The PDK used here is ASAP7 with modified .lib files: the timing, capacitance and power values were changed, while the .lef, .gds and wire RC files are unchanged. All results below are for the modified .lib, and differ from what the original PDK gives.

[src/rtl/fxmul_pkg.sv]
// Shared types, defaults and the saturation helper for the sequential sign-magnitude multiplier.
// The FXMUL_ROUND_EN build option lives in fxmul_norm and fxmul_seq; nothing here depends on it.
package fxmul_pkg;

  typedef enum logic [1:0] {IDLE, BUSY, DONE} fxmul_state_t;

  localparam int unsigned FXMUL_W_DEF = 16;
  localparam int unsigned FXMUL_F_DEF = 8;

  // Fixed working width for sm_sat; covers W up to 32 even with the rounding guard bit.
  localparam int unsigned SAT_W = 64;

  // Returns {overflow, magnitude}; the magnitude is right-justified and clamped to mag_w bits.
  function automatic logic [SAT_W:0] sm_sat(input logic [SAT_W-1:0] s, input int unsigned mag_w);
    logic [SAT_W-1:0] lim;
    lim = (SAT_W'(1) << mag_w) - SAT_W'(1);
    if (s > lim) return {1'b1, lim};
    return {1'b0, s};
  endfunction

endpackage

[src/rtl/fxmul_norm.sv]
// Combinational scale/saturate/flag stage: turns {sign, product accumulator} into a W-bit result.
// With FXMUL_ROUND_EN defined it rounds half-up before the shift instead of truncating.
module fxmul_norm
  import fxmul_pkg::*;
#(
  parameter int unsigned W     = FXMUL_W_DEF,
  parameter int unsigned F     = FXMUL_F_DEF,
  parameter int unsigned ACC_W = 2 * (W - 1)
) (
  input  logic             i_sign,
  input  logic [ACC_W-1:0] i_acc,
  output logic [W-1:0]     o_c,
  output logic             o_cout,
  output logic             o_zero,
  output logic             o_overflow,
  output logic             o_neg
);

  localparam int unsigned MAG_W = W - 1;

  logic [ACC_W-1:0] w_rnd;
  logic [ACC_W-1:0] w_s;
  logic [SAT_W-1:0] w_s_ext;
  logic [SAT_W:0]   w_sat;

`ifdef FXMUL_ROUND_EN
  // Half an output LSB; evaluates to zero when there are no fractional bits.
  localparam logic [ACC_W-1:0] RND_INC = (ACC_W'(1) << F) >> 1;
  assign w_rnd = i_acc + RND_INC;
`else
  assign w_rnd = i_acc;
`endif

  assign w_s        = w_rnd >> F;
  assign w_s_ext    = SAT_W'(w_s);
  assign w_sat      = sm_sat(w_s_ext, MAG_W);

  assign o_cout     = w_s[MAG_W];
  assign o_overflow = w_sat[SAT_W];
  assign o_zero     = (w_sat[SAT_W-1:0] == '0);
  assign o_neg      = i_sign & ~o_zero;
  assign o_c        = {o_neg, w_sat[MAG_W-1:0]};

endmodule

[src/rtl/fxmul_seq.sv]
// Sequential shift-add sign-magnitude fixed-point multiplier with valid/ready handshakes.
// Define FXMUL_ROUND_EN to round half-up (adds one accumulator guard bit); default truncates.
module fxmul_seq
  import fxmul_pkg::*;
#(
  parameter int unsigned W = FXMUL_W_DEF,
  parameter int unsigned F = FXMUL_F_DEF
) (
  input  logic         clk,
  input  logic         rst_n,
  input  logic         in_valid,
  output logic         in_ready,
  input  logic [W-1:0] a,
  input  logic [W-1:0] b,
  output logic         out_valid,
  input  logic         out_ready,
  output logic [W-1:0] c,
  output logic         cout,
  output logic         zero,
  output logic         overflow,
  output logic         neg
);

  localparam int unsigned MAG_W = W - 1;
  localparam int unsigned CNT_W = $clog2(MAG_W + 1);
`ifdef FXMUL_ROUND_EN
  localparam int unsigned ACC_W = 2 * MAG_W + 1;
`else
  localparam int unsigned ACC_W = 2 * MAG_W;
`endif

  fxmul_state_t     r_state;
  logic             r_sign;
  logic [MAG_W-1:0] r_mag_a;
  logic [MAG_W-1:0] r_mag_b;
  logic [ACC_W-1:0] r_acc;
  logic [CNT_W-1:0] r_cnt;
  logic             r_out_valid;
  logic [W-1:0]     r_c;
  logic             r_cout;
  logic             r_zero;
  logic             r_ovf;
  logic             r_neg;

  logic [MAG_W-1:0] w_mag_a;
  logic [MAG_W-1:0] w_mag_b;
  logic [ACC_W-1:0] w_acc_nxt;
  logic             w_last;
  logic [W-1:0]     w_n_c;
  logic             w_n_cout;
  logic             w_n_zero;
  logic             w_n_ovf;
  logic             w_n_neg;

  assign w_mag_a   = a[MAG_W-1:0];
  assign w_mag_b   = b[MAG_W-1:0];
  // r_mag_b is shifted right each iteration, so bit 0 is the current multiplier bit.
  assign w_acc_nxt = r_acc + (r_mag_b[0] ? (ACC_W'(r_mag_a) << r_cnt) : '0);
  assign w_last    = (r_cnt == CNT_W'(MAG_W - 1));

  // Fed with the post-add value so the last iteration and the DONE entry share one edge.
  fxmul_norm #(
    .W    (W),
    .F    (F),
    .ACC_W(ACC_W)
  ) u_norm (
    .i_sign    (r_sign),
    .i_acc     (w_acc_nxt),
    .o_c       (w_n_c),
    .o_cout    (w_n_cout),
    .o_zero    (w_n_zero),
    .o_overflow(w_n_ovf),
    .o_neg     (w_n_neg)
  );

  always_ff @(posedge clk) begin
    if (!rst_n) begin
      r_state     <= IDLE;
      r_sign      <= 1'b0;
      r_mag_a     <= '0;
      r_mag_b     <= '0;
      r_acc       <= '0;
      r_cnt       <= '0;
      r_out_valid <= 1'b0;
      r_c         <= '0;
      r_cout      <= 1'b0;
      r_zero      <= 1'b0;
      r_ovf       <= 1'b0;
      r_neg       <= 1'b0;
    end else begin
      unique case (r_state)
        IDLE: begin
          if (in_valid) begin
            r_sign  <= a[W-1] ^ b[W-1];
            r_mag_a <= w_mag_a;
            r_mag_b <= w_mag_b;
            r_acc   <= '0;
            r_cnt   <= '0;
            if ((w_mag_a == '0) || (w_mag_b == '0)) begin
              r_state     <= DONE;
              r_out_valid <= 1'b1;
              r_c         <= '0;
              r_cout      <= 1'b0;
              r_zero      <= 1'b1;
              r_ovf       <= 1'b0;
              r_neg       <= 1'b0;
            end else begin
              r_state <= BUSY;
            end
          end
        end
        BUSY: begin
          r_acc   <= w_acc_nxt;
          r_mag_b <= r_mag_b >> 1;
          r_cnt   <= r_cnt + CNT_W'(1);
          if (w_last) begin
            r_state     <= DONE;
            r_out_valid <= 1'b1;
            r_c         <= w_n_c;
            r_cout      <= w_n_cout;
            r_zero      <= w_n_zero;
            r_ovf       <= w_n_ovf;
            r_neg       <= w_n_neg;
          end
        end
        DONE: begin
          if (out_ready) begin
            r_state     <= IDLE;
            r_out_valid <= 1'b0;
          end
        end
        default: r_state <= IDLE;
      endcase
    end
  end

  assign in_ready  = rst_n && (r_state == IDLE);
  assign out_valid = r_out_valid;
  assign c         = r_c;
  assign cout      = r_cout;
  assign zero      = r_zero;
  assign overflow  = r_ovf;
  assign neg       = r_neg;

endmodule

[config.mk]
export PLATFORM = asap7
export DESIGN_NAME = fxmul_seq
export DESIGN_NICKNAME = d
export VERILOG_FILES = /design/src/rtl/fxmul_pkg.sv /design/src/rtl/fxmul_norm.sv /design/src/rtl/fxmul_seq.sv
export SDC_FILE = /design/constraint.sdc
export NUM_CORES = 1
export LEC_CHECK = 0
export BUFFER_PORTS_ARGS = -buffer_cell BUFx2_ASAP7_75t_R
export CORE_ASPECT_RATIO = 0.5
export CORE_MARGIN = 1
export CORE_UTILIZATION = 50
export CORNER = TC
export DETAILED_ROUTE_END_ITERATION = 16
export PLACE_DENSITY = 0.7
export SYNTH_ARGS = -nofsm -noshare
export SYNTH_HDL_FRONTEND = slang
export SYNTH_HIERARCHICAL = 1
export SYNTH_MINIMUM_KEEP_SIZE = 0
export SYNTH_SLANG_ARGS = --single-unit
export TC_NLDM_LIB_FILES = /design/modified/asap7sc7p5t_AO_RVT_TT_nldm_211120.lib /design/modified/asap7sc7p5t_INVBUF_RVT_TT_nldm_220122.lib /design/modified/asap7sc7p5t_OA_RVT_TT_nldm_211120.lib /design/modified/asap7sc7p5t_SIMPLE_RVT_TT_nldm_211120.lib /design/modified/asap7sc7p5t_SEQ_RVT_TT_nldm_220123.lib
[constraint.sdc]
# times in ps, capacitances in fF
create_clock -name clk -period 1033 [get_ports clk]
set_clock_uncertainty 5 [all_clocks]
set_input_delay 103.3 -clock clk [delete_from_list [all_inputs] [get_ports clk]]
set_output_delay 103.3 -clock clk [all_outputs]
set_load 1 [all_outputs]
[asap7_excerpts/config.mk]
# Excerpt of asap7/config.mk
# The design's config.mk overrides what is set with ?=.
export DONT_USE_CELLS          = *x1p*_ASAP7* *xp*_ASAP7*
export DONT_USE_CELLS          += SDF* ICG*
export MIN_ROUTING_LAYER       ?= M2
export MIN_CLK_ROUTING_LAYER   ?= M4
export MAX_ROUTING_LAYER       ?= M7
[asap7_excerpts/tech.lef]
# Excerpt of asap7/lef/asap7_tech_1x_201209.lef
LAYER M1
  TYPE ROUTING ;
  DIRECTION VERTICAL ;
  PITCH 0.036 ;
  WIDTH 0.018 ;
END M1
LAYER M2
  TYPE ROUTING ;
  DIRECTION HORIZONTAL ;
  WIDTH 0.018 ;
  PITCH 0.045 0.036 ;
END M2
LAYER M3
  TYPE ROUTING ;
  DIRECTION VERTICAL ;
  PITCH 0.036 ;
  WIDTH 0.018 ;
END M3
LAYER M4
  TYPE ROUTING ;
  DIRECTION HORIZONTAL ;
  PITCH 0.048 ;
  WIDTH 0.024 ;
END M4
LAYER M5
  TYPE ROUTING ;
  DIRECTION VERTICAL ;
  PITCH 0.048 ;
  WIDTH 0.024 ;
END M5
LAYER M6
  TYPE ROUTING ;
  DIRECTION HORIZONTAL ;
  PITCH 0.064 ;
  WIDTH 0.032 ;
END M6
LAYER M7
  TYPE ROUTING ;
  DIRECTION VERTICAL ;
  PITCH 0.064 ;
  WIDTH 0.032 ;
  TYPE ROUTING ;
  DIRECTION VERTICAL ;
END M7
# Excerpt of asap7/lef/asap7sc7p5t_28_R_1x_220121a.lef
SITE asap7sc7p5t
  CLASS CORE ;
  SIZE 0.054 BY 0.270 ;
END asap7sc7p5t
[asap7_excerpts/setRC.tcl]
# Excerpt of asap7/setRC.tcl
# Resistance in kohm and capacitance in fF, per um of wire. Final timing uses extracted values instead.
set_layer_rc -layer M2 -resistance 4.62311E-02 -capacitance 1.84542E-01
set_layer_rc -layer M3 -resistance 3.63251E-02 -capacitance 1.53955E-01
set_layer_rc -layer M4 -resistance 2.03083E-02 -capacitance 1.89434E-01
set_layer_rc -layer M5 -resistance 1.93005E-02 -capacitance 1.71593E-01
set_layer_rc -layer M6 -resistance 1.18619E-02 -capacitance 1.76146E-01
set_layer_rc -layer M7 -resistance 1.25311E-02 -capacitance 1.47030E-01
set_wire_rc -signal -resistance 3.23151E-02 -capacitance 1.73323E-01
set_wire_rc -clock -resistance 5.13971E-02 -capacitance 1.44549E-01
[asap7_excerpts/modified/cells.lib]
/* modified .lib: these are not the original PDK's values */
/* Excerpt of the modified library that the flow read. Cells: for some kinds of gate, the type with
   the most total area after synthesis (run 1). Some cells of the worst setup path after synthesis
   (run 1) are included. Delay tables are given for some arcs of that path, cut to the rows and
   columns near its slews and loads. Of an arc's conditions, only those that set its delay on the
   path are kept. The other tables are samples, cut to their first index points. All files have the
   units and conditions of the first. Everything else is left out. */
/* /design/modified/asap7sc7p5t_AO_RVT_TT_nldm_211120.lib (modified) */
library (asap7sc7p5t_AO_RVT_TT_nldm_211120) {
  delay_model : table_lookup;
  capacitive_load_unit (1,ff);
  leakage_power_unit : "1pW";
  time_unit : "1ps";
  voltage_unit : "1V";
  nom_voltage : 0.7;
  lu_table_template (delay_template_7x7_x1) {
    variable_1 : input_net_transition;
    variable_2 : total_output_net_capacitance;
  }
  cell (AO21x1_ASAP7_75t_R) {
    area : 0.08748;
    pin (Y) {
      direction : output;
      function : "(A1 * A2) + (B)";
      timing () {
        related_pin : "A1";
        timing_sense : positive_unate;
        timing_type : combinational;
        cell_fall (delay_template_7x7_x1) {
          index_1 ("10, 20, 40, 80");
          index_2 ("2.88, 5.76");
          values ( \
            "33.6061, 44.6333", \
            "37.3112, 48.3578", \
            "43.7717, 54.8586", \
            "52.5806, 63.796" \
          );
        }
      }
    }
    pin (A1) {
      direction : input;
      capacitance : 0.572706;
    }
    pin (A2) {
      direction : input;
      capacitance : 0.587121;
    }
    pin (B) {
      direction : input;
      capacitance : 0.587859;
    }
  }
  cell (AO32x1_ASAP7_75t_R) {
    area : 0.11664;
    leakage_power () {
      value : 180.801;
    }
    pin (Y) {
      direction : output;
      function : "(A1 * A2 * A3) + (B1 * B2)";
    }
    pin (A1) {
      direction : input;
      capacitance : 0.517471;
    }
    pin (A2) {
      direction : input;
      capacitance : 0.429378;
    }
    pin (A3) {
      direction : input;
      capacitance : 0.479287;
    }
    pin (B1) {
      direction : input;
      capacitance : 0.456343;
    }
    pin (B2) {
      direction : input;
      capacitance : 0.413167;
    }
  }
}
/* /design/modified/asap7sc7p5t_INVBUF_RVT_TT_nldm_220122.lib (modified) */
library (asap7sc7p5t_INVBUF_RVT_TT_nldm_211120) {
  lu_table_template (delay_template_7x7_x1) {
    variable_1 : input_net_transition;
    variable_2 : total_output_net_capacitance;
  }
  cell (BUFx2_ASAP7_75t_R) {
    area : 0.0729;
    leakage_power () {
      value : 311.051;
    }
    pin (Y) {
      direction : output;
      function : "A";
      timing () {
        related_pin : "A";
        timing_sense : positive_unate;
        timing_type : combinational;
        cell_fall (delay_template_7x7_x1) {
          index_1 ("10, 20, 40, 80");
          index_2 ("1.44, 2.88, 5.76, 11.52");
          values ( \
            "25.7975, 29.7276, 36.4648, 48.8535", \
            "30.5079, 34.3284, 40.9798, 53.4991", \
            "38.7473, 42.7796, 49.5433, 61.982", \
            "50.1128, 54.4572, 61.569, 74.142" \
          );
        }
      }
    }
    pin (A) {
      direction : input;
      capacitance : 0.464823;
    }
  }
  cell (INVx1_ASAP7_75t_R) {
    area : 0.04374;
    leakage_power () {
      value : 68.5528;
    }
    pin (Y) {
      direction : output;
      function : "!A";
    }
    pin (A) {
      direction : input;
      capacitance : 0.626127;
    }
  }
  cell (INVx2_ASAP7_75t_R) {
    area : 0.05832;
    pin (Y) {
      direction : output;
      function : "!A";
      timing () {
        related_pin : "A";
        timing_sense : negative_unate;
        timing_type : combinational;
        cell_fall (delay_template_7x7_x1) {
          index_1 ("40, 80");
          index_2 ("2.88, 5.76");
          values ( \
            "26.4303, 37.0742", \
            "35.0463, 49.94" \
          );
        }
      }
    }
    pin (A) {
      direction : input;
      capacitance : 1.20474;
    }
  }
}
/* /design/modified/asap7sc7p5t_OA_RVT_TT_nldm_211120.lib (modified) */
library (asap7sc7p5t_OA_RVT_TT_nldm_211120) {
  lu_table_template (delay_template_7x7_x1) {
    variable_1 : input_net_transition;
    variable_2 : total_output_net_capacitance;
  }
  power_lut_template (power_template_7x7_x1) {
    variable_1 : input_transition_time;
    variable_2 : total_output_net_capacitance;
  }
  cell (OA211x2_ASAP7_75t_R) {
    area : 0.11664;
    leakage_power () {
      value : 381.855;
    }
    pin (Y) {
      direction : output;
      function : "(A1 * B * C) + (A2 * B * C)";
      timing () {
        related_pin : "A2";
        timing_sense : positive_unate;
        timing_type : combinational;
        cell_fall (delay_template_7x7_x1) {
          index_1 ("10, 20");
          index_2 ("1.44, 2.88");
          values ( \
            "35.1891, 39.4248", \
            "38.299, 42.53" \
          );
        }
      }
      internal_power () {
        related_pin : "C";
        when : "(!A1 * A2 * B)";
        rise_power (power_template_7x7_x1) {
          index_1 ("5, 10");
          index_2 ("1.44, 2.88");
          values ( \
            "0.125891, 0.130026", \
            "0.124573, 0.128801" \
          );
        }
      }
    }
    pin (A1) {
      direction : input;
      capacitance : 0.502735;
    }
    pin (A2) {
      direction : input;
      capacitance : 0.532415;
    }
    pin (B) {
      direction : input;
      capacitance : 0.405626;
    }
    pin (C) {
      direction : input;
      capacitance : 0.416588;
    }
  }
}
/* /design/modified/asap7sc7p5t_SIMPLE_RVT_TT_nldm_211120.lib (modified) */
library (asap7sc7p5t_SIMPLE_RVT_TT_nldm_211120) {
  lu_table_template (delay_template_7x7_x1) {
    variable_1 : input_net_transition;
    variable_2 : total_output_net_capacitance;
  }
  power_lut_template (power_template_7x7_x1) {
    variable_1 : input_transition_time;
    variable_2 : total_output_net_capacitance;
  }
  cell (AND2x2_ASAP7_75t_R) {
    area : 0.08748;
    leakage_power () {
      value : 262.125;
    }
    pin (Y) {
      direction : output;
      function : "(A * B)";
      timing () {
        related_pin : "B";
        timing_sense : positive_unate;
        timing_type : combinational;
        cell_rise (delay_template_7x7_x1) {
          index_1 ("20, 40");
          index_2 ("1.44, 2.88");
          values ( \
            "35.8942, 41.2267", \
            "43.4865, 48.9493" \
          );
        }
      }
    }
    pin (A) {
      direction : input;
      capacitance : 0.386661;
    }
    pin (B) {
      direction : input;
      capacitance : 0.421058;
    }
  }
  cell (FAx1_ASAP7_75t_R) {
    area : 0.20412;
    pin (CON) {
      direction : output;
      function : "(!A * !B) + (!A * !CI) + (!B * !CI)";
      timing () {
        related_pin : "B";
        timing_sense : negative_unate;
        timing_type : combinational;
        when : "(A * !CI)";
        cell_fall (delay_template_7x7_x1) {
          index_1 ("20, 40");
          index_2 ("1.44, 2.88, 5.76");
          values ( \
            "27.7499, 37.1813, 55.6935", \
            "34.778, 44.3882, 63.0613" \
          );
        }
      }
    }
    pin (SN) {
      direction : output;
      function : "(A * B * !CI) + (A * !B * CI) + (!A * B * CI) + (!A * !B * !CI)";
    }
    pin (A) {
      direction : input;
      capacitance : 1.79042;
    }
    pin (B) {
      direction : input;
      capacitance : 1.95678;
    }
    pin (CI) {
      direction : input;
      capacitance : 1.46457;
    }
  }
  cell (MAJx2_ASAP7_75t_R) {
    area : 0.13122;
    leakage_power () {
      value : 332.323;
    }
    pin (Y) {
      direction : output;
      function : "(A * B) + (A * C) + (B * C)";
    }
    pin (A) {
      direction : input;
      capacitance : 0.585666;
    }
    pin (B) {
      direction : input;
      capacitance : 1.10516;
    }
    pin (C) {
      direction : input;
      capacitance : 0.93983;
    }
  }
  cell (NAND2x1_ASAP7_75t_R) {
    area : 0.08748;
    leakage_power () {
      value : 126.817;
    }
    pin (Y) {
      direction : output;
      function : "(!A) + (!B)";
      timing () {
        related_pin : "A";
        timing_sense : negative_unate;
        timing_type : combinational;
        cell_rise (delay_template_7x7_x1) {
          index_1 ("20, 40, 80, 160");
          index_2 ("1.44, 2.88");
          values ( \
            "19.6922, 25.8175", \
            "26.5863, 33.7525", \
            "36.5899, 46.1497", \
            "50.5604, 63.5973" \
          );
        }
      }
      internal_power () {
        related_pin : "B";
        rise_power (power_template_7x7_x1) {
          index_1 ("5, 10, 20");
          index_2 ("0.72, 1.44, 2.88");
          values ( \
            "0.162872, 0.169351, 0.174598", \
            "0.156464, 0.16154, 0.167412", \
            "0.150126, 0.153988, 0.159839" \
          );
        }
      }
    }
    pin (A) {
      direction : input;
      capacitance : 0.910968;
    }
    pin (B) {
      direction : input;
      capacitance : 0.911105;
    }
  }
  cell (NOR2x1_ASAP7_75t_R) {
    area : 0.08748;
    leakage_power () {
      value : 167.408;
    }
    pin (Y) {
      direction : output;
      function : "(!A * !B)";
      timing () {
        related_pin : "A";
        timing_sense : negative_unate;
        timing_type : combinational;
        cell_rise (delay_template_7x7_x1) {
          index_1 ("5, 10, 20");
          index_2 ("0.72, 1.44");
          values ( \
            "11.7751, 15.3347", \
            "13.6828, 17.2705", \
            "16.7116, 20.7038" \
          );
        }
      }
    }
    pin (A) {
      direction : input;
      capacitance : 0.991346;
    }
    pin (B) {
      direction : input;
      capacitance : 1.00701;
    }
  }
  cell (OR2x2_ASAP7_75t_R) {
    area : 0.08748;
    leakage_power () {
      value : 202.751;
    }
    pin (Y) {
      direction : output;
      function : "(A) + (B)";
    }
    pin (A) {
      direction : input;
      capacitance : 0.486448;
    }
    pin (B) {
      direction : input;
      capacitance : 0.499933;
    }
  }
  cell (OR5x1_ASAP7_75t_R) {
    area : 0.11664;
    pin (Y) {
      direction : output;
      function : "(A) + (B) + (C) + (D) + (E)";
      timing () {
        related_pin : "E";
        timing_sense : positive_unate;
        timing_type : combinational;
        cell_fall (delay_template_7x7_x1) {
          index_1 ("10, 20, 40");
          index_2 ("0.72, 1.44");
          values ( \
            "40.4812, 44.4144", \
            "42.1209, 46.0586", \
            "44.9315, 48.8811" \
          );
        }
      }
    }
    pin (A) {
      direction : input;
      capacitance : 0.495995;
    }
    pin (B) {
      direction : input;
      capacitance : 0.45088;
    }
    pin (C) {
      direction : input;
      capacitance : 0.449286;
    }
    pin (D) {
      direction : input;
      capacitance : 0.449891;
    }
    pin (E) {
      direction : input;
      capacitance : 0.485706;
    }
  }
  cell (XNOR2x2_ASAP7_75t_R) {
    area : 0.16038;
    leakage_power () {
      value : 574.785;
    }
    pin (Y) {
      direction : output;
      function : "(A * B) + (!A * !B)";
      timing () {
        related_pin : "B";
        timing_sense : negative_unate;
        timing_type : combinational;
        when : "!A";
        cell_fall (delay_template_7x7_x1) {
          index_1 ("10, 20, 40");
          index_2 ("1.44, 2.88");
          values ( \
            "48.4338, 53.3577", \
            "52.004, 56.9609", \
            "57.34, 62.2904" \
          );
        }
      }
    }
    pin (A) {
      direction : input;
      capacitance : 0.962928;
    }
    pin (B) {
      direction : input;
      capacitance : 0.930945;
    }
  }
}
/* /design/modified/asap7sc7p5t_SEQ_RVT_TT_nldm_220123.lib (modified) */
library (asap7sc7p5t_SEQ_RVT_TT_nldm_220123) {
  lu_table_template (delay_template_7x7) {
    variable_1 : input_net_transition;
    variable_2 : total_output_net_capacitance;
  }
  power_lut_template (passive_power_template_7x1) {
    variable_1 : input_transition_time;
  }
  cell (DFFHQNx1_ASAP7_75t_R) {
    area : 0.2916;
    leakage_power () {
      value : 464.069;
    }
    pin (QN) {
      direction : output;
      function : "IQN";
      timing () {
        related_pin : "CLK";
        timing_sense : non_unate;
        timing_type : rising_edge;
        cell_rise (delay_template_7x7) {
          index_1 ("5, 10");
          index_2 ("2.88, 5.76, 11.52");
          values ( \
            "85.9607, 105.124, 139.158", \
            "88.456, 107.616, 141.65" \
          );
        }
      }
    }
    pin (CLK) {
      direction : input;
      capacitance : 0.446252;
      internal_power () {
        when : "(!D * !QN)";
        fall_power (passive_power_template_7x1) {
          index_1 ("5, 10");
          values ( \
            "0.384471, 0.382171" \
          );
        }
      }
    }
    pin (D) {
      direction : input;
      capacitance : 0.525293;
    }
    ff (IQN,IQNN) {
      clocked_on : "CLK";
      next_state : "!D";
    }
  }
}
The following results are with the modified .lib, not the original.
Yosys cells after proc, flatten, opt, wreduce, memory -nomap -nowiden

Cells that the tools add are included.

Output and inout bits: 22
Register bits after elaboration: 88
Logic and storage cells: 73
Bits of input ports: 36

$add $sub $neg: 2
Reductions and logical operators: 13
$lt $le $gt $ge: 1
Equal/unequal tests: 7
Multiplexer cells: 34
Bitwise operators: 3
Shifts and indexed selects: 1

Operators by type and width:

| operator                                              | count |
|---|---|
| 2-to-1 mux 65 bit                                     | 2 |
| zero test 64 bit                                      | 1 |
| 2-to-1 mux 30 bit                                     | 2 |
| one-hot mux 30 bit (2 select lines)                   | 1 |
| 2-to-1 mux 16 bit                                     | 3 |
| one-hot mux 16 bit (2 select lines)                   | 1 |
| adder 30 bit                                          | 1 |
| zero test 15 bit                                      | 2 |
| one-hot mux 15 bit (2 select lines)                   | 1 |
| left shift 15 x 4 -> 30 bit                           | 1 |
| > comparator 22 x 15 -> 1 bit (second input constant) | 1 |
| 2-to-1 mux 15 bit                                     | 1 |
| 2-to-1 mux 1 bit                                      | 11 |
| 2-to-1 mux 2 bit                                      | 4 |
| != test 2 bit (second input constant)                 | 4 |
| one-hot mux 1 bit (2 select lines)                    | 4 |
| one-hot mux 4 bit (2 select lines)                    | 1 |
| one-hot mux 2 bit (3 select lines)                    | 1 |
| AND reduction 5 bit                                   | 1 |
| adder 4 x 1 -> 4 bit (second input constant)          | 1 |
| equality test 4 bit (second input constant)           | 1 |
| 2-to-1 mux 4 bit                                      | 1 |
| AND reduction 2 bit                                   | 2 |
| AND reduction 4 bit                                   | 1 |
| 12 further kinds                                      | 12 |

Logic depth before layout (Yosys ltp)

Gate-level depths: netlist (run 1).

Word-level depth: 11
Depth in mapped cells: 25
Depth with buffers taken out: 21

Cells and area by module

The synthesis (run 1) kept the hierarchy.

Modules (own cells, without submodules):

| module     | area each (sq um) | instances | cells each | seq. area each (sq um) |
|---|---|---|---|---|
| fxmul_seq  | 108.577           | 1         | 891        | 25.661 |
| fxmul_norm | 3.703             | 1         | 27         | 0.000 |

Worst setup path before layout (run 1)

Ideal clock, no wire load.

Path kind: reg2reg
From: reg r_mag_b[0]
To: reg r_c[15], in the netlist c[15]
Path buffers: 3
Clock period less this slack: 930.1 ps
Setup slack: 102.9 ps
Library setup time: 8.4 ps
Arrival time: 916.7 ps
Data required time: 1,019.6 ps
Stages on the path, launching flop included: 24
Cells stage by stage: DFFHQNx1 > INVx2 > AND3x1 > BUFx2 > NAND2x1 > FAx1 > AND2x2 > OA211x2 > AO211x2 > OA211x2 > OA211x2 > AO22x1 > AO21x1 > AO221x1 > NAND2x1 > AND2x2 > XNOR2x2 > OR4x1 > OR5x1 > BUFx6f > OA31x2 > BUFx2 > AND3x1 > OA21x2

Word-level cells in the longest chain between the ends: 10

Ends and longest elaborated chain:

| item                                | RTL line         | source |
|---|---|---|
| from (decl)                         | fxmul_seq.sv:35  | `logic [MAG_W-1:0] r_mag_b;` |
| from (signal assigned)              | fxmul_seq.sv:96  | `r_mag_b <= w_mag_b;` |
| from (signal assigned)              | fxmul_seq.sv:114 | `r_mag_b <= r_mag_b >> 1;` |
| 2-to-1 mux 30 bit                   | fxmul_seq.sv:58  | `assign w_acc_nxt = r_acc + (r_mag_b[0] ? (ACC_W'(r_mag_a) << r_cnt) : '0);` |
| adder 30 bit                        | fxmul_seq.sv:58  |  |
| named net w_acc_nxt[26]             | fxmul_seq.sv:47  | `logic [ACC_W-1:0] w_acc_nxt;` |
| > comparator 22 x 15 -> 1 bit       | fxmul_pkg.sv:17  | `if (s > lim) return {1'b1, lim};` |
| 2-to-1 mux 1 bit                    | fxmul_pkg.sv:17  |  |
| 2-to-1 mux 65 bit                   | fxmul_pkg.sv:18  | `return {1'b0, s};` |
| named net w_n_c[14]                 | fxmul_seq.sv:49  | `logic [W-1:0] w_n_c;` |
| zero test 64 bit                    | fxmul_norm.sv:40 | `assign o_zero = (w_sat[SAT_W-1:0] == '0);` |
| inverter 1 bit                      | fxmul_norm.sv:41 | `assign o_neg = i_sign & ~o_zero;` |
| bitwise AND 1 bit                   | fxmul_norm.sv:41 |  |
| named net w_n_neg                   | fxmul_seq.sv:53  | `logic w_n_neg;` |
| 2-to-1 mux 16 bit                   | fxmul_seq.sv:116 | `if (w_last) begin` |
| one-hot mux 16 bit (2 select lines) | fxmul_seq.sv:91  | `unique case (r_state)` |
| to (signal assigned)                | fxmul_seq.sv:119 | `r_c <= w_n_c;` |
| to (decl)                           | fxmul_seq.sv:39  | `logic [W-1:0] r_c;` |

The timed path passes the listed nets, and every way through them passes these cells. The select of a mux whose other input is x is not followed.
A chain may end at the register's enable or synchronous reset.

Worst setup path after layout (run 1)

From: reg r_mag_b[0]
To: reg r_c[7], in the netlist c[7]

Word-level cells in the longest chain between the ends: 7

Ends and longest elaborated chain:

| item                                | RTL line |
|---|---|
| 2-to-1 mux 30 bit                   | fxmul_seq.sv:58 |
| adder 30 bit                        | fxmul_seq.sv:58 |
| named net w_acc_nxt[26]             | fxmul_seq.sv:47 |
| > comparator 22 x 15 -> 1 bit       | fxmul_pkg.sv:17 |
| 2-to-1 mux 1 bit                    | fxmul_pkg.sv:17 |
| 2-to-1 mux 65 bit                   | fxmul_pkg.sv:18 |
| named net w_n_c[7]                  | fxmul_seq.sv:49 |
| 2-to-1 mux 16 bit                   | fxmul_seq.sv:116 |
| one-hot mux 16 bit (2 select lines) | fxmul_seq.sv:91 |

The timed path passes the listed nets, and every way through them passes these cells. The select of a mux whose other input is x is not followed.

Use of the excerpt's cells after synthesis (run 1)

Cells by type:

| library cell     | count | total area (sq um) |
|---|---|---|
| DFFHQNx1         | 88    | 25.661 |
| OA211x2          | 63    | 7.348 |
| NAND2x1          | 75    | 6.561 |
| XNOR2x2          | 38    | 6.094 |
| AND2x2           | 67    | 5.861 |
| AO32x1           | 32    | 3.732 |
| AO21x1           | 42    | 3.674 |
| NOR2x1           | 42    | 3.674 |
| INVx1            | 81    | 3.543 |
| BUFx2            | 45    | 3.280 |
| OR2x2            | 21    | 1.837 |
| MAJx2            | 12    | 1.575 |
| OR5x1            | 7     | 0.816 |
| FAx1             | 1     | 0.204 |
| INVx2            | 3     | 0.175 |
| other types (38) | 301   | 38.243 |
| all cells        | 918   | 112.281 |

Worst setup path after synthesis (run 1), arc by arc

Ideal clock, no wire load.

Path kind: reg2reg
Launch clock arrival: 0.0 ps

Arcs:

| library cell | arc     | transitions | input slew (ps) | fanout | load capacitance (fF) | arc delay (ps) |
|---|---|---|---|---|---|---|
| DFFHQNx1     | CLK->QN | rise->rise  | 0.0             | 6      | 4.51                  | 94.3 |
| INVx2        | A->Y    | rise->fall  | 72.7            | 8      | 3.91                  | 38.5 |
| AND3x1       | C->Y    | fall->fall  | 43.7            | 3      | 1.48                  | 44.1 |
| BUFx2        | A->Y    | fall->fall  | 21.3            | 10     | 6.27                  | 42.7 |
| NAND2x1      | A->Y    | fall->rise  | 32.6            | 1      | 1.96                  | 26.5 |
| FAx1         | B->CON  | rise->fall  | 30.0            | 5      | 3.02                  | 41.7 |
| AND2x2       | B->Y    | fall->fall  | 59.9            | 1      | 0.40                  | 49.1 |
| OA211x2      | B->Y    | fall->fall  | 12.8            | 1      | 0.88                  | 38.7 |
| AO211x2      | C->Y    | fall->fall  | 14.6            | 2      | 1.03                  | 27.7 |
| OA211x2      | A2->Y   | fall->fall  | 10.6            | 2      | 1.13                  | 34.5 |
| OA211x2      | A2->Y   | fall->fall  | 15.6            | 2      | 1.44                  | 36.9 |
| AO22x1       | B2->Y   | fall->fall  | 16.7            | 3      | 1.96                  | 37.3 |
| AO21x1       | A1->Y   | fall->fall  | 22.0            | 4      | 2.90                  | 38.0 |
| AO221x1      | B2->Y   | fall->fall  | 27.2            | 6      | 4.26                  | 54.9 |
| NAND2x1      | A->Y    | fall->rise  | 40.0            | 2      | 1.55                  | 27.1 |
| AND2x2       | B->Y    | rise->rise  | 28.7            | 1      | 0.93                  | 37.3 |
| XNOR2x2      | B->Y    | rise->fall  | 15.1            | 1      | 0.54                  | 47.2 |
| OR4x1        | D->Y    | fall->fall  | 12.3            | 2      | 1.03                  | 34.7 |
| OR5x1        | E->Y    | fall->fall  | 14.1            | 1      | 1.05                  | 42.9 |
| BUFx6f       | A->Y    | fall->fall  | 16.2            | 3      | 2.68                  | 25.3 |
| OA31x2       | A1->Y   | fall->fall  | 10.0            | 2      | 0.94                  | 26.0 |
| BUFx2        | A->Y    | fall->fall  | 12.5            | 1      | 0.47                  | 24.4 |
| AND3x1       | A->Y    | fall->fall  | 8.4             | 1      | 0.60                  | 21.8 |
| OA21x2       | A2->Y   | fall->fall  | 11.7            | 1      | 0.52                  | 25.1 |

Arrival time: 916.7 ps
Data required time: 1,019.6 ps
Setup slack: 102.9 ps

The following results are with the modified .lib, not the original.
==> out/qor.csv, run 1 <==
metric,value,unit
outcome,"complete, no violations",
crit_top_cell,OA211x2,
cp_max_fo,15,
grt_pass1_vias,7650,
slew_violations,0,
fin_setup_tns,0,ps
cts-resized-gates,0,
rrSetupSlack,75,ps
num_rows,38,
synth_area_per_cell,0.122,µm²
areaGrowthSynthToFinish,3.97,%
m3_length,1.12,mm
drc,0,
cp_cell_sequence,INVx2 > AND3x1 > BUFx3 > NAND2x1 > FAx1 > AND2x2 > OA211x2 > AO211x2 > OA211x2 > OA211x2 > AO22x1 > AO21x1 > AO221x1 > NAND2x1 > AND2x2 > XNOR2x2 > OR4x1 > OR4x2 > OR2x6 > AND3x1 > OA21x2,
dpl_cell_area,115,µm²
hold_class,in2reg,
rsz0062_at_grt,no,
crit_arrival,1043,ps
cts_buffers,9,
die_h,12.6,µm
worstPathRequired,1118,ps
wl_m2,1.03,mm
die_width,23.2,µm
finalWirelength,2.50,mm
worstRegToRegCells,21,
vias_per_cell,8.39,
n_antenna_cell,0,
worstSetupPathType,reg2reg,
hold_depth,2,
highest_layer,M5,
layout.nets,979,
timing.final.crit_share,0.927,
nFillCells,1160,
min-delay-start,a[1],
timing.final.crit_period,958,ps
syn_inst,917,
max_stage_delay,114,ps
r2r_start,r_mag_b[0]$_SDFFE_PN0P_,
setup_viol,0,
maxCapViolCount,0,
fin_hold_ws,34.2,ps
grt.overflow.total,0,
drt_first_pass_iters,6,
synth.yosys.warnings,33,
track_usage,0.103,
start_kind,flip-flop,
core_area,217,µm²
layout_common_cells,"DFFHQNx1, INVx1, NAND2x1, AND2x2, OA211x2",
slowest_stage,DFFHQNx1,
peakVddDrop,0.868,mV
start_util,0.518,
min_to,r_mag_a[1]$_SDFFE_PN0P_,
die_area,292,µm²
synth.net_count,954,
final_common_cell,DFFHQNx1,
ant_nets,0,
grt_max_degree,76,
r2r_end,c[7]$_SDFFE_PN0P_,
layout-drive-gt1-share,0.426,
cts_tree,built,
clkLatencyLatePin,91,ps
stdcell_area,117,µm²
leakagePower,223,nW
cts_root_buffer,BUFx4,
vias,8583,
dr_wl_m4,277,µm
cts_setup_buffers,0,
htree_levels,3,
drtIter0Drc,232,
cts.sink_count,88,
tightest_slew,219,ps
dp_hpwl,1.89,mm
hold_buffers,0,
power_density,2010,mW/mm²
ios,58,
port_buffers,57,
maxSlewHeadroom,0.315,
clock.fmax,1040,MHz
wl_per_cell,2.44,µm
grt_pass1_wl,3.91,mm
clkTransAtPathRegs,37,ps
place.gp.congestion,0.598,
cts_buffer_depth,2,
crit_path_end_kind,flip-flop,
synth.cell_area,112,µm²
hold_viol_final,0,
-- how the worst max path moves through the flow --
stage,from,to,slack (ps),depth (start not counted)
2_1_floorplan,r_mag_b[0]$_SDFFE_PN0P_,c[15]$_SDFFE_PN0P_,103,23
3_3_place_gp,r_mag_b[0]$_SDFFE_PN0P_,c[5]$_SDFFE_PN0P_,100,21
3_5_place_dp,r_mag_b[0]$_SDFFE_PN0P_,c[11]$_SDFFE_PN0P_,85,21
4_1_cts,r_mag_b[0]$_SDFFE_PN0P_,c[12]$_SDFFE_PN0P_,81,21
5_1_grt,r_mag_b[0]$_SDFFE_PN0P_,c[0]$_SDFFE_PN0P_,51,21
6_report,r_mag_b[0]$_SDFFE_PN0P_,c[7]$_SDFFE_PN0P_,75,21
-- registers in the layout, indices dropped and copies added (netlist names), 2 cells and up --
name     cells
c           16
r_state      2
r_cnt        4
r_mag_a     15
r_acc       30
r_mag_b     15
-- power breakdown --
group	internal (mW)	total (mW)	switching (mW)
logic	0.0358	0.0976	0.0616
registers	0.0747	0.0819	0.00714
clock network	0.0139	0.0544	0.0404
-- per-layer routing --
metal | track usage | up-vias
M1 | - | 3329
M2 | 0.261 | 4641
M3 | 0.187 | 550
M4 | 0.0293 | 63
M5 | 0.0254 | 0
M6 | 0 | 0
M7 | 0 | -
-- critical path, delay by kind of cell, from the launching register on --
family,cells,cell delay (ps)
buf+inv,2,86
simple gates,9,344
compound gates,8,309
xor+xnor,1,48
flops,1,114
fa+ha+maj,1,44
-- cell type report --
| class | instances | area [µm²] | share of cell area |
|---|---|---|---|
| multi-input combinational | 687 | 77.5 | 0.665 |
| clock inverter | 7 | 1.09 | 0.00938 |
| sequential | 88 | 25.7 | 0.220 |
| tap | 76 | 2.22 | 0.0190 |
| clock buffer | 9 | 0.919 | 0.00788 |
| timing repair buffer | 72 | 5.47 | 0.0469 |
| inverter | 84 | 3.72 | 0.0319 |
-- through the flow --
step / cells / power (mW) / setup WS [ps] / utilization
CTS: 1023 / 0.234 / 80.5 / 0.538
global route: 1023 / 0.243 / 51.0 / 0.538
detailed placement: 1007 / 0.182 / 85.2 / 0.529
floorplan: 917 / 0.168 / 103 / -
global placement: 1007 / 0.181 / 100 / 0.529
finish: 1023 / 0.234 / 75.4 / 0.538
No activity file was read; power rests on OpenSTA's default activity.
==> inputs of run 2 (changes only) <==
--- a/config.mk
+++ b/config.mk
@@ -8,10 +8,10 @@
 export BUFFER_PORTS_ARGS = -buffer_cell BUFx2_ASAP7_75t_R
 export CORE_ASPECT_RATIO = 0.5
 export CORE_MARGIN = 1
-export CORE_UTILIZATION = 50
+export CORE_UTILIZATION = 30
 export CORNER = TC
+export CTS_CLUSTER_DIAMETER = 50
 export DETAILED_ROUTE_END_ITERATION = 16
-export PLACE_DENSITY = 0.7
 export SYNTH_ARGS = -nofsm -noshare
 export SYNTH_HDL_FRONTEND = slang
 export SYNTH_HIERARCHICAL = 1
==> constraint.sdc (replaced) <==
# times in ps, capacitances in fF
create_clock -name clk -period 880 [get_ports clk]
set_clock_uncertainty 5 [all_clocks]
set_input_delay 88 -clock clk [delete_from_list [all_inputs] [get_ports clk]]
set_output_delay 88 -clock clk [all_outputs]
set_load 1 [all_outputs]
The following results are with the modified .lib, not the original.
==> run 2 against run 1 <==
  * Design area rose by 2.4%
  * Critical path depth down 2
  * Combinational power up 20%
  * First-iteration DRC count is 8.2% lower
  * Sequential cell count unchanged
  * Die area up 58%
  * Register-to-register slack got worse by 53 ps
  * Worst hold slack improved by 4.2 ps
  * Sequential power up 17%
  * Setup slack worse by 53 ps
  * Largest power group unchanged
==> out/qor.csv, run 2 (synthesized netlist as in run 1, its figures left out) <==
metric,value,unit,change
outcome,"complete, no violations",,
maxCapViolCount,0,,unchanged
tightest_slew,286,ps,+66.8 ps
setup_viol,0,,unchanged
grt_pass1_wl,4.08,mm,+4.4%
hold_viol_final,0,,unchanged
timing.final.crit_period,858,ps,-100 ps
layout.nets,990,,+1.1%
grt_max_degree,46,,-39%
cts_buffer_depth,2,,unchanged
worstSetupPathType,reg2reg,,
n_antenna_cell,0,,unchanged
slew_violations,0,,unchanged
start_util,0.305,,-0.213
drc,0,,unchanged
ios,58,,unchanged
cts_tree,built,,
timing.final.crit_share,0.975,,+0.0476
drtIter0Drc,213,,-8.2%
wl_m2,1.15,mm,+12%
vias_per_cell,8.11,,-3.4%
num_rows,50,,+32%
cts_root_buffer,BUFx8,,
rsz0062_at_grt,no,,
leakagePower,231,nW,+3.5%
cts-resized-gates,0,,unchanged
dr_wl_m4,240,µm,-13%
hold_class,in2reg,,
clkLatencyLatePin,75,ps,-16 ps
crit_path_end_kind,flip-flop,,
finalWirelength,2.66,mm,+6.7%
peakVddDrop,1.01,mV,+16%
port_buffers,57,,unchanged
die_area,460,µm²,+58%
largest_reg_flops,30,,unchanged
layout_common_cells,"DFFHQNx1, INVx1, NAND2x1, AND2x2, OA211x2",,
htree_levels,3,,unchanged
track_usage,0.0694,,-0.0332
clock.fmax,1170,MHz,+12%
final_common_cell,DFFHQNx1,,
grt_pass1_vias,7625,,-0.33%
ant_nets,0,,unchanged
core_area,368,µm²,+70%
layout-drive-gt1-share,0.437,,+0.0112
p_total,283,µW,+21%
fin_util,0.324,,-0.214
areaGrowthSynthToFinish,6.42,%,
start_kind,flip-flop,,
power_density,2370,mW/mm²,+18%
wl_per_cell,2.46,µm,+0.78%
m3_length,1.21,mm,+8.8%
cts.sink_count,88,,unchanged
cp_max_fo,15,,unchanged
fin_setup_tns,0,ps,unchanged
drt_first_pass_iters,4,,-2
cts_buffers,9,,unchanged
vias,8780,,+2.3%
dp_hpwl,2.05,mm,+8.4%
crit_arrival,920,ps,-123 ps
maxSlewHeadroom,0.106,,-0.209
clkTransAtPathRegs,26,ps,-11 ps
nFillCells,1757,,+51%
worstPathRequired,943,ps,-176 ps
place.gp.congestion,0.607,,+1.5%
top_register,r_acc,,
die_width,29.3,µm,+27%
grt.overflow.total,0,,unchanged
die_h,15.7,µm,+24%
==> run 2: cell count changes in the layout (fill, tap and decap cells not counted), sizes merged <==
cell,change
BUF,+12
CKINVDC,-2
==> run 2: worst max-delay path, cell delays in order, from the launching register on <==
cell,delay (ps)
DFFHQNx2,110
AND3x4,59
AND3x1,34
INVx2,21
FAx1,27
BUFx3,37
AO221x1,35
AO32x1,38
OA211x2,38
OA211x2,38
AO22x2,37
AO21x2,36
AO21x1,34
AOI211x1,43
XNOR2x2,65
OR4x1,37
OR4x2,64
OR2x6,33
AND3x1,22
OA21x2,27
==> run 2: layer usage <==
| layer | global-route usage | vias up | part of all wire |
|---|---|---|---|
| M1 | - | 3350 | - |
| M2 | 0.173 | 4821 | 0.43 |
| M3 | 0.130 | 538 | 0.46 |
| M4 | 0.0209 | 71 | 0.090 |
| M5 | 0.0130 | 0 | 0.022 |
| M6 | 0 | 0 | 0 |
| M7 | 0 | - | 0 |
==> run 2: final timing paths <==
kind	startpoint	to	slack [ps]	depth (start not counted)
worst min register to register	r_mag_b[10]$_SDFFE_PN0P_	r_mag_b[10]$_SDFFE_PN0P_	75	1
worst max-delay path	r_cnt[1]$_SDFFE_PN0P_	c[5]$_SDFFE_PN0P_	22	19
worst max register to register	r_cnt[1]$_SDFFE_PN0P_	c[5]$_SDFFE_PN0P_	22	19
worst min-delay path	a[4]	r_mag_a[4]$_SDFFE_PN0P_	38	2
==> run 2: layout make-up <==
type | instances | area, µm² | share of cell area
Timing Repair Buffer | 83 | 6.55 | 0.0549
Clock inverter | 5 | 0.408 | 0.00342
Inverter | 84 | 3.73 | 0.0313
Clock buffer | 10 | 1.65 | 0.0138
Multi-Input combinational cell | 687 | 77.6 | 0.651
Tap cell | 126 | 3.67 | 0.0308
Sequential cell | 88 | 25.7 | 0.215
==> run 2: where the power goes <==
group | leakage, nW | internal (mW) | switching [mW]
Combinational | 186 | 0.0436 | 0.0732
Sequential | 39.5 | 0.0880 | 0.00773
Clock | 5.67 | 0.0254 | 0.0445
Total | 231 | 0.157 | 0.125
==> run 2: repair_timing <==
action	CTS	global route
setup endpoints to repair	0	16
hold buffers	0	0
setup buffers	0	2
==> run 2: metrics by stage <==
stage	cell area [µm²]	instances	hold WS, ps	setup slack, ps
floorplan	112	917	72.5	-14.8
global placement	117	1066	74.9	25.9
detailed placement	117	1066	74.6	16.1
CTS	119	1081	36.5	8.49
global route	119	1083	34.9	0.897
finish	119	1083	38.4	22.4
==> inputs of run 3 (changes only) <==
--- a/config.mk
+++ b/config.mk
@@ -6,12 +6,13 @@
 export NUM_CORES = 1
 export LEC_CHECK = 0
 export BUFFER_PORTS_ARGS = -buffer_cell BUFx2_ASAP7_75t_R
-export CORE_ASPECT_RATIO = 0.5
+export CORE_ASPECT_RATIO = 1.75
 export CORE_MARGIN = 1
 export CORE_UTILIZATION = 30
 export CORNER = TC
 export CTS_CLUSTER_DIAMETER = 50
 export DETAILED_ROUTE_END_ITERATION = 16
+export SLEW_MARGIN = 20
 export SYNTH_ARGS = -nofsm -noshare
 export SYNTH_HDL_FRONTEND = slang
 export SYNTH_HIERARCHICAL = 1
==> constraint.sdc (replaced) <==
# times in ps, capacitances in fF
create_clock -name clk -period 930 [get_ports clk]
set_clock_uncertainty 5 [all_clocks]
set_input_delay 93 -clock clk [delete_from_list [all_inputs] [get_ports clk]]
set_output_delay 93 -clock clk [all_outputs]
set_load 1 [all_outputs]
The following results are with the modified .lib, not the original.
==> run 3 against run 2 <==
  * Sequential power decreased by 5.3%
  * Setup slack improved by 2.0 ps
  * First-iteration DRC count decreased by 16%
  * Largest cell class unchanged
==> out/qor.csv, run 3 (synthesized netlist as in run 1, its figures left out) <==
metric,value,unit,change
outcome,"complete, no violations",,
m2_usage,0.134,,-0.0396
vias_per_cell,7.36,,-9.2%
top_register,r_acc,,
crit_path_end_kind,flip-flop,,
grt_max_degree,51,,+11%
finalWirelength,2.68,mm,+0.79%
ios,58,,unchanged
cts-resized-gates,0,,unchanged
die_width,16.6,µm,-43%
cp_max_fo,50,,+35
slowest_stage,DFFHQNx2,,
fin_setup_tns,0,ps,unchanged
htree_levels,3,,unchanged
min_to,r_mag_a[11]$_SDFFE_PN0P_,,
r2r_start,r_cnt[1]$_SDFFE_PN0P_,,
hold_buffers,0,,unchanged
grt_pass1_wl,4.12,mm,+1.1%
core_area,370,µm²,+0.51%
dp_hpwl,2.10,mm,+2.4%
slew_violations,0,,unchanged
areaGrowthSynthToFinish,8.56,%,
cp_cell_sequence,BUFx6f > AND2x2 > AOI21x1 > AOI211x1 > OA33x2 > XNOR2x2 > OA21x2 > AND5x2 > AO211x2 > AO221x2 > AOI221x1 > OA21x2 > XNOR2x2 > OR4x2 > OR2x2 > AND3x1 > OA21x2,,
peakVddDrop,0.859,mV,-15%
clkTransAtPathRegs,25,ps,about the same
hold_depth,2,,unchanged
drtIter0Drc,178,,-16%
grt_pass1_vias,7973,,+4.6%
maxSlewHeadroom,0.307,,+0.201
cts_root_buffer,BUFx8,,
ant_nets,0,,unchanged
layout_common_cells,"DFFHQNx1, INVx1, NAND2x1, AND2x2, OA211x2",,
timing.final.crit_period,906,ps,+48.0 ps
clock.fmax,1100,MHz,-5.3%
power_density,2250,mW/mm²,-5.2%
tightest_slew,222,ps,-64.3 ps
leakagePower,230,nW,-0.49%
die_h,27.6,µm,+76%
drc,0,,unchanged
wl_per_cell,2.35,µm,-4.5%
cts_setup_buffers,0,,unchanged
layout.nets,987,,-0.30%
n_antenna_cell,0,,unchanged
hold_viol_final,0,,unchanged
grtUsagem3,0.165,,+0.0353
worstPathRequired,995,ps,+52 ps
place.gp.congestion,0.612,,+0.87%
maxCapViolCount,0,,unchanged
port_buffers,57,,unchanged
track_usage,0.0706,,+0.00121
die_area,458,µm²,-0.36%
fin_hold_ws,43.3,ps,+4.85 ps
grt_busiest_layer,M3,,
final_common_cell,DFFHQNx1,,
r2r_end,c[2]$_SDFFE_PN0P_,,
min-delay-start,a[11],,
cts_tree,built,,
vias,8418,,-4.1%
crit_top_cell,OA21x2,,
drt_first_pass_iters,4,,unchanged
start_kind,flip-flop,,
worstSetupPathType,reg2reg,,
cts_buffers,9,,unchanged
hold_class,in2reg,,
grtUsagem4,0.0108,,-0.0101
start_util,0.303,,-0.00156
layout-drive-gt1-share,0.432,,-0.00432
largest_reg_flops,30,,unchanged
rsz0062_at_grt,no,,
clkLatencyLatePin,75,ps,about the same
cts.sink_count,88,,unchanged
grt.overflow.total,0,,unchanged
max_stage_delay,101,ps,-9 ps
crit_arrival,970,ps,+50 ps
rrSetupSlack,24,ps,+2 ps
setup_viol,0,,unchanged
timing.final.crit_share,0.974,,about the same
worstRegToRegCells,17,,-2
num_rows,94,,+88%
nFillCells,1792,,+2.0%
cts_buffer_depth,2,,unchanged
-- run 3: changes by cell type in the layout (fill, tap and decap cells not counted), sizes merged --
| cell | before | now |
|---|---|---|
| BUF | 93 | 89 |
| CKINVDC | 0 | 3 |
| INV | 89 | 88 |
-- run 3: power breakdown --
part | switching, mW | internal, mW
Sequential | 0.00731 | 0.0832
Clock | 0.0464 | 0.0251
Combinational | 0.0700 | 0.0411
-- run 3: worst max path at each step --
stage                                     start                  to  slack, ps  cells after the start
after floorplan           r_cnt[0]$_SDFFE_PN0P_  c[15]$_SDFFE_PN0P_          6                     24
after global placement    r_cnt[1]$_SDFFE_PN0P_   c[5]$_SDFFE_PN0P_         40                     17
after detailed placement  r_cnt[1]$_SDFFE_PN0P_  c[11]$_SDFFE_PN0P_         32                     17
after CTS                 r_cnt[1]$_SDFFE_PN0P_   c[2]$_SDFFE_PN0P_         32                     17
after global routing      r_cnt[1]$_SDFFE_PN0P_   c[2]$_SDFFE_PN0P_          7                     17
final                     r_cnt[1]$_SDFFE_PN0P_   c[2]$_SDFFE_PN0P_         24                     17
-- run 3: routing by layer --
| metal | routed length (µm) | vias up |
|---|---|---|
| M1 | - | 3344 |
| M2 | 935 | 4701 |
| M3 | 1500 | 313 |
| M4 | 128 | 60 |
| M5 | 115 | 0 |
| M6 | 0 | 0 |
| M7 | 0 | - |
-- run 3: worst max-delay path: cells and delay by family, from the launching register on --
| kind | cells | cell delay [ps] |
|---|---|---|
| AO/OA/AOI/OAI | 9 | 385 |
| XOR/XNOR | 2 | 91 |
| buffers and inverters | 1 | 56 |
| flip-flops | 1 | 101 |
| AND/OR/NAND/NOR | 5 | 240 |
-- run 3: metrics by stage --
step	setup WS (ps)	power [mW]	util	instances	area, µm²
3_3_place_gp	39.9	0.204	0.320	1125	118
3_5_place_dp	32.0	0.204	0.320	1125	118
6_report	24.4	0.273	0.329	1143	122
5_1_grt	6.95	0.285	0.329	1143	122
4_1_cts	31.9	0.274	0.328	1141	121
2_1_floorplan	5.97	0.186	-	917	112
-- run 3: area by class of cell --
type,instances,area (µm²),area share
clock buffers,9,1.57,0.0129
clock inverters,7,1.30,0.0107
inverters,84,3.72,0.0305
multi-input cells,687,77.5,0.637
flip-flops and latches,88,25.7,0.211
well taps,188,5.48,0.0450
repair buffers,80,6.46,0.0531
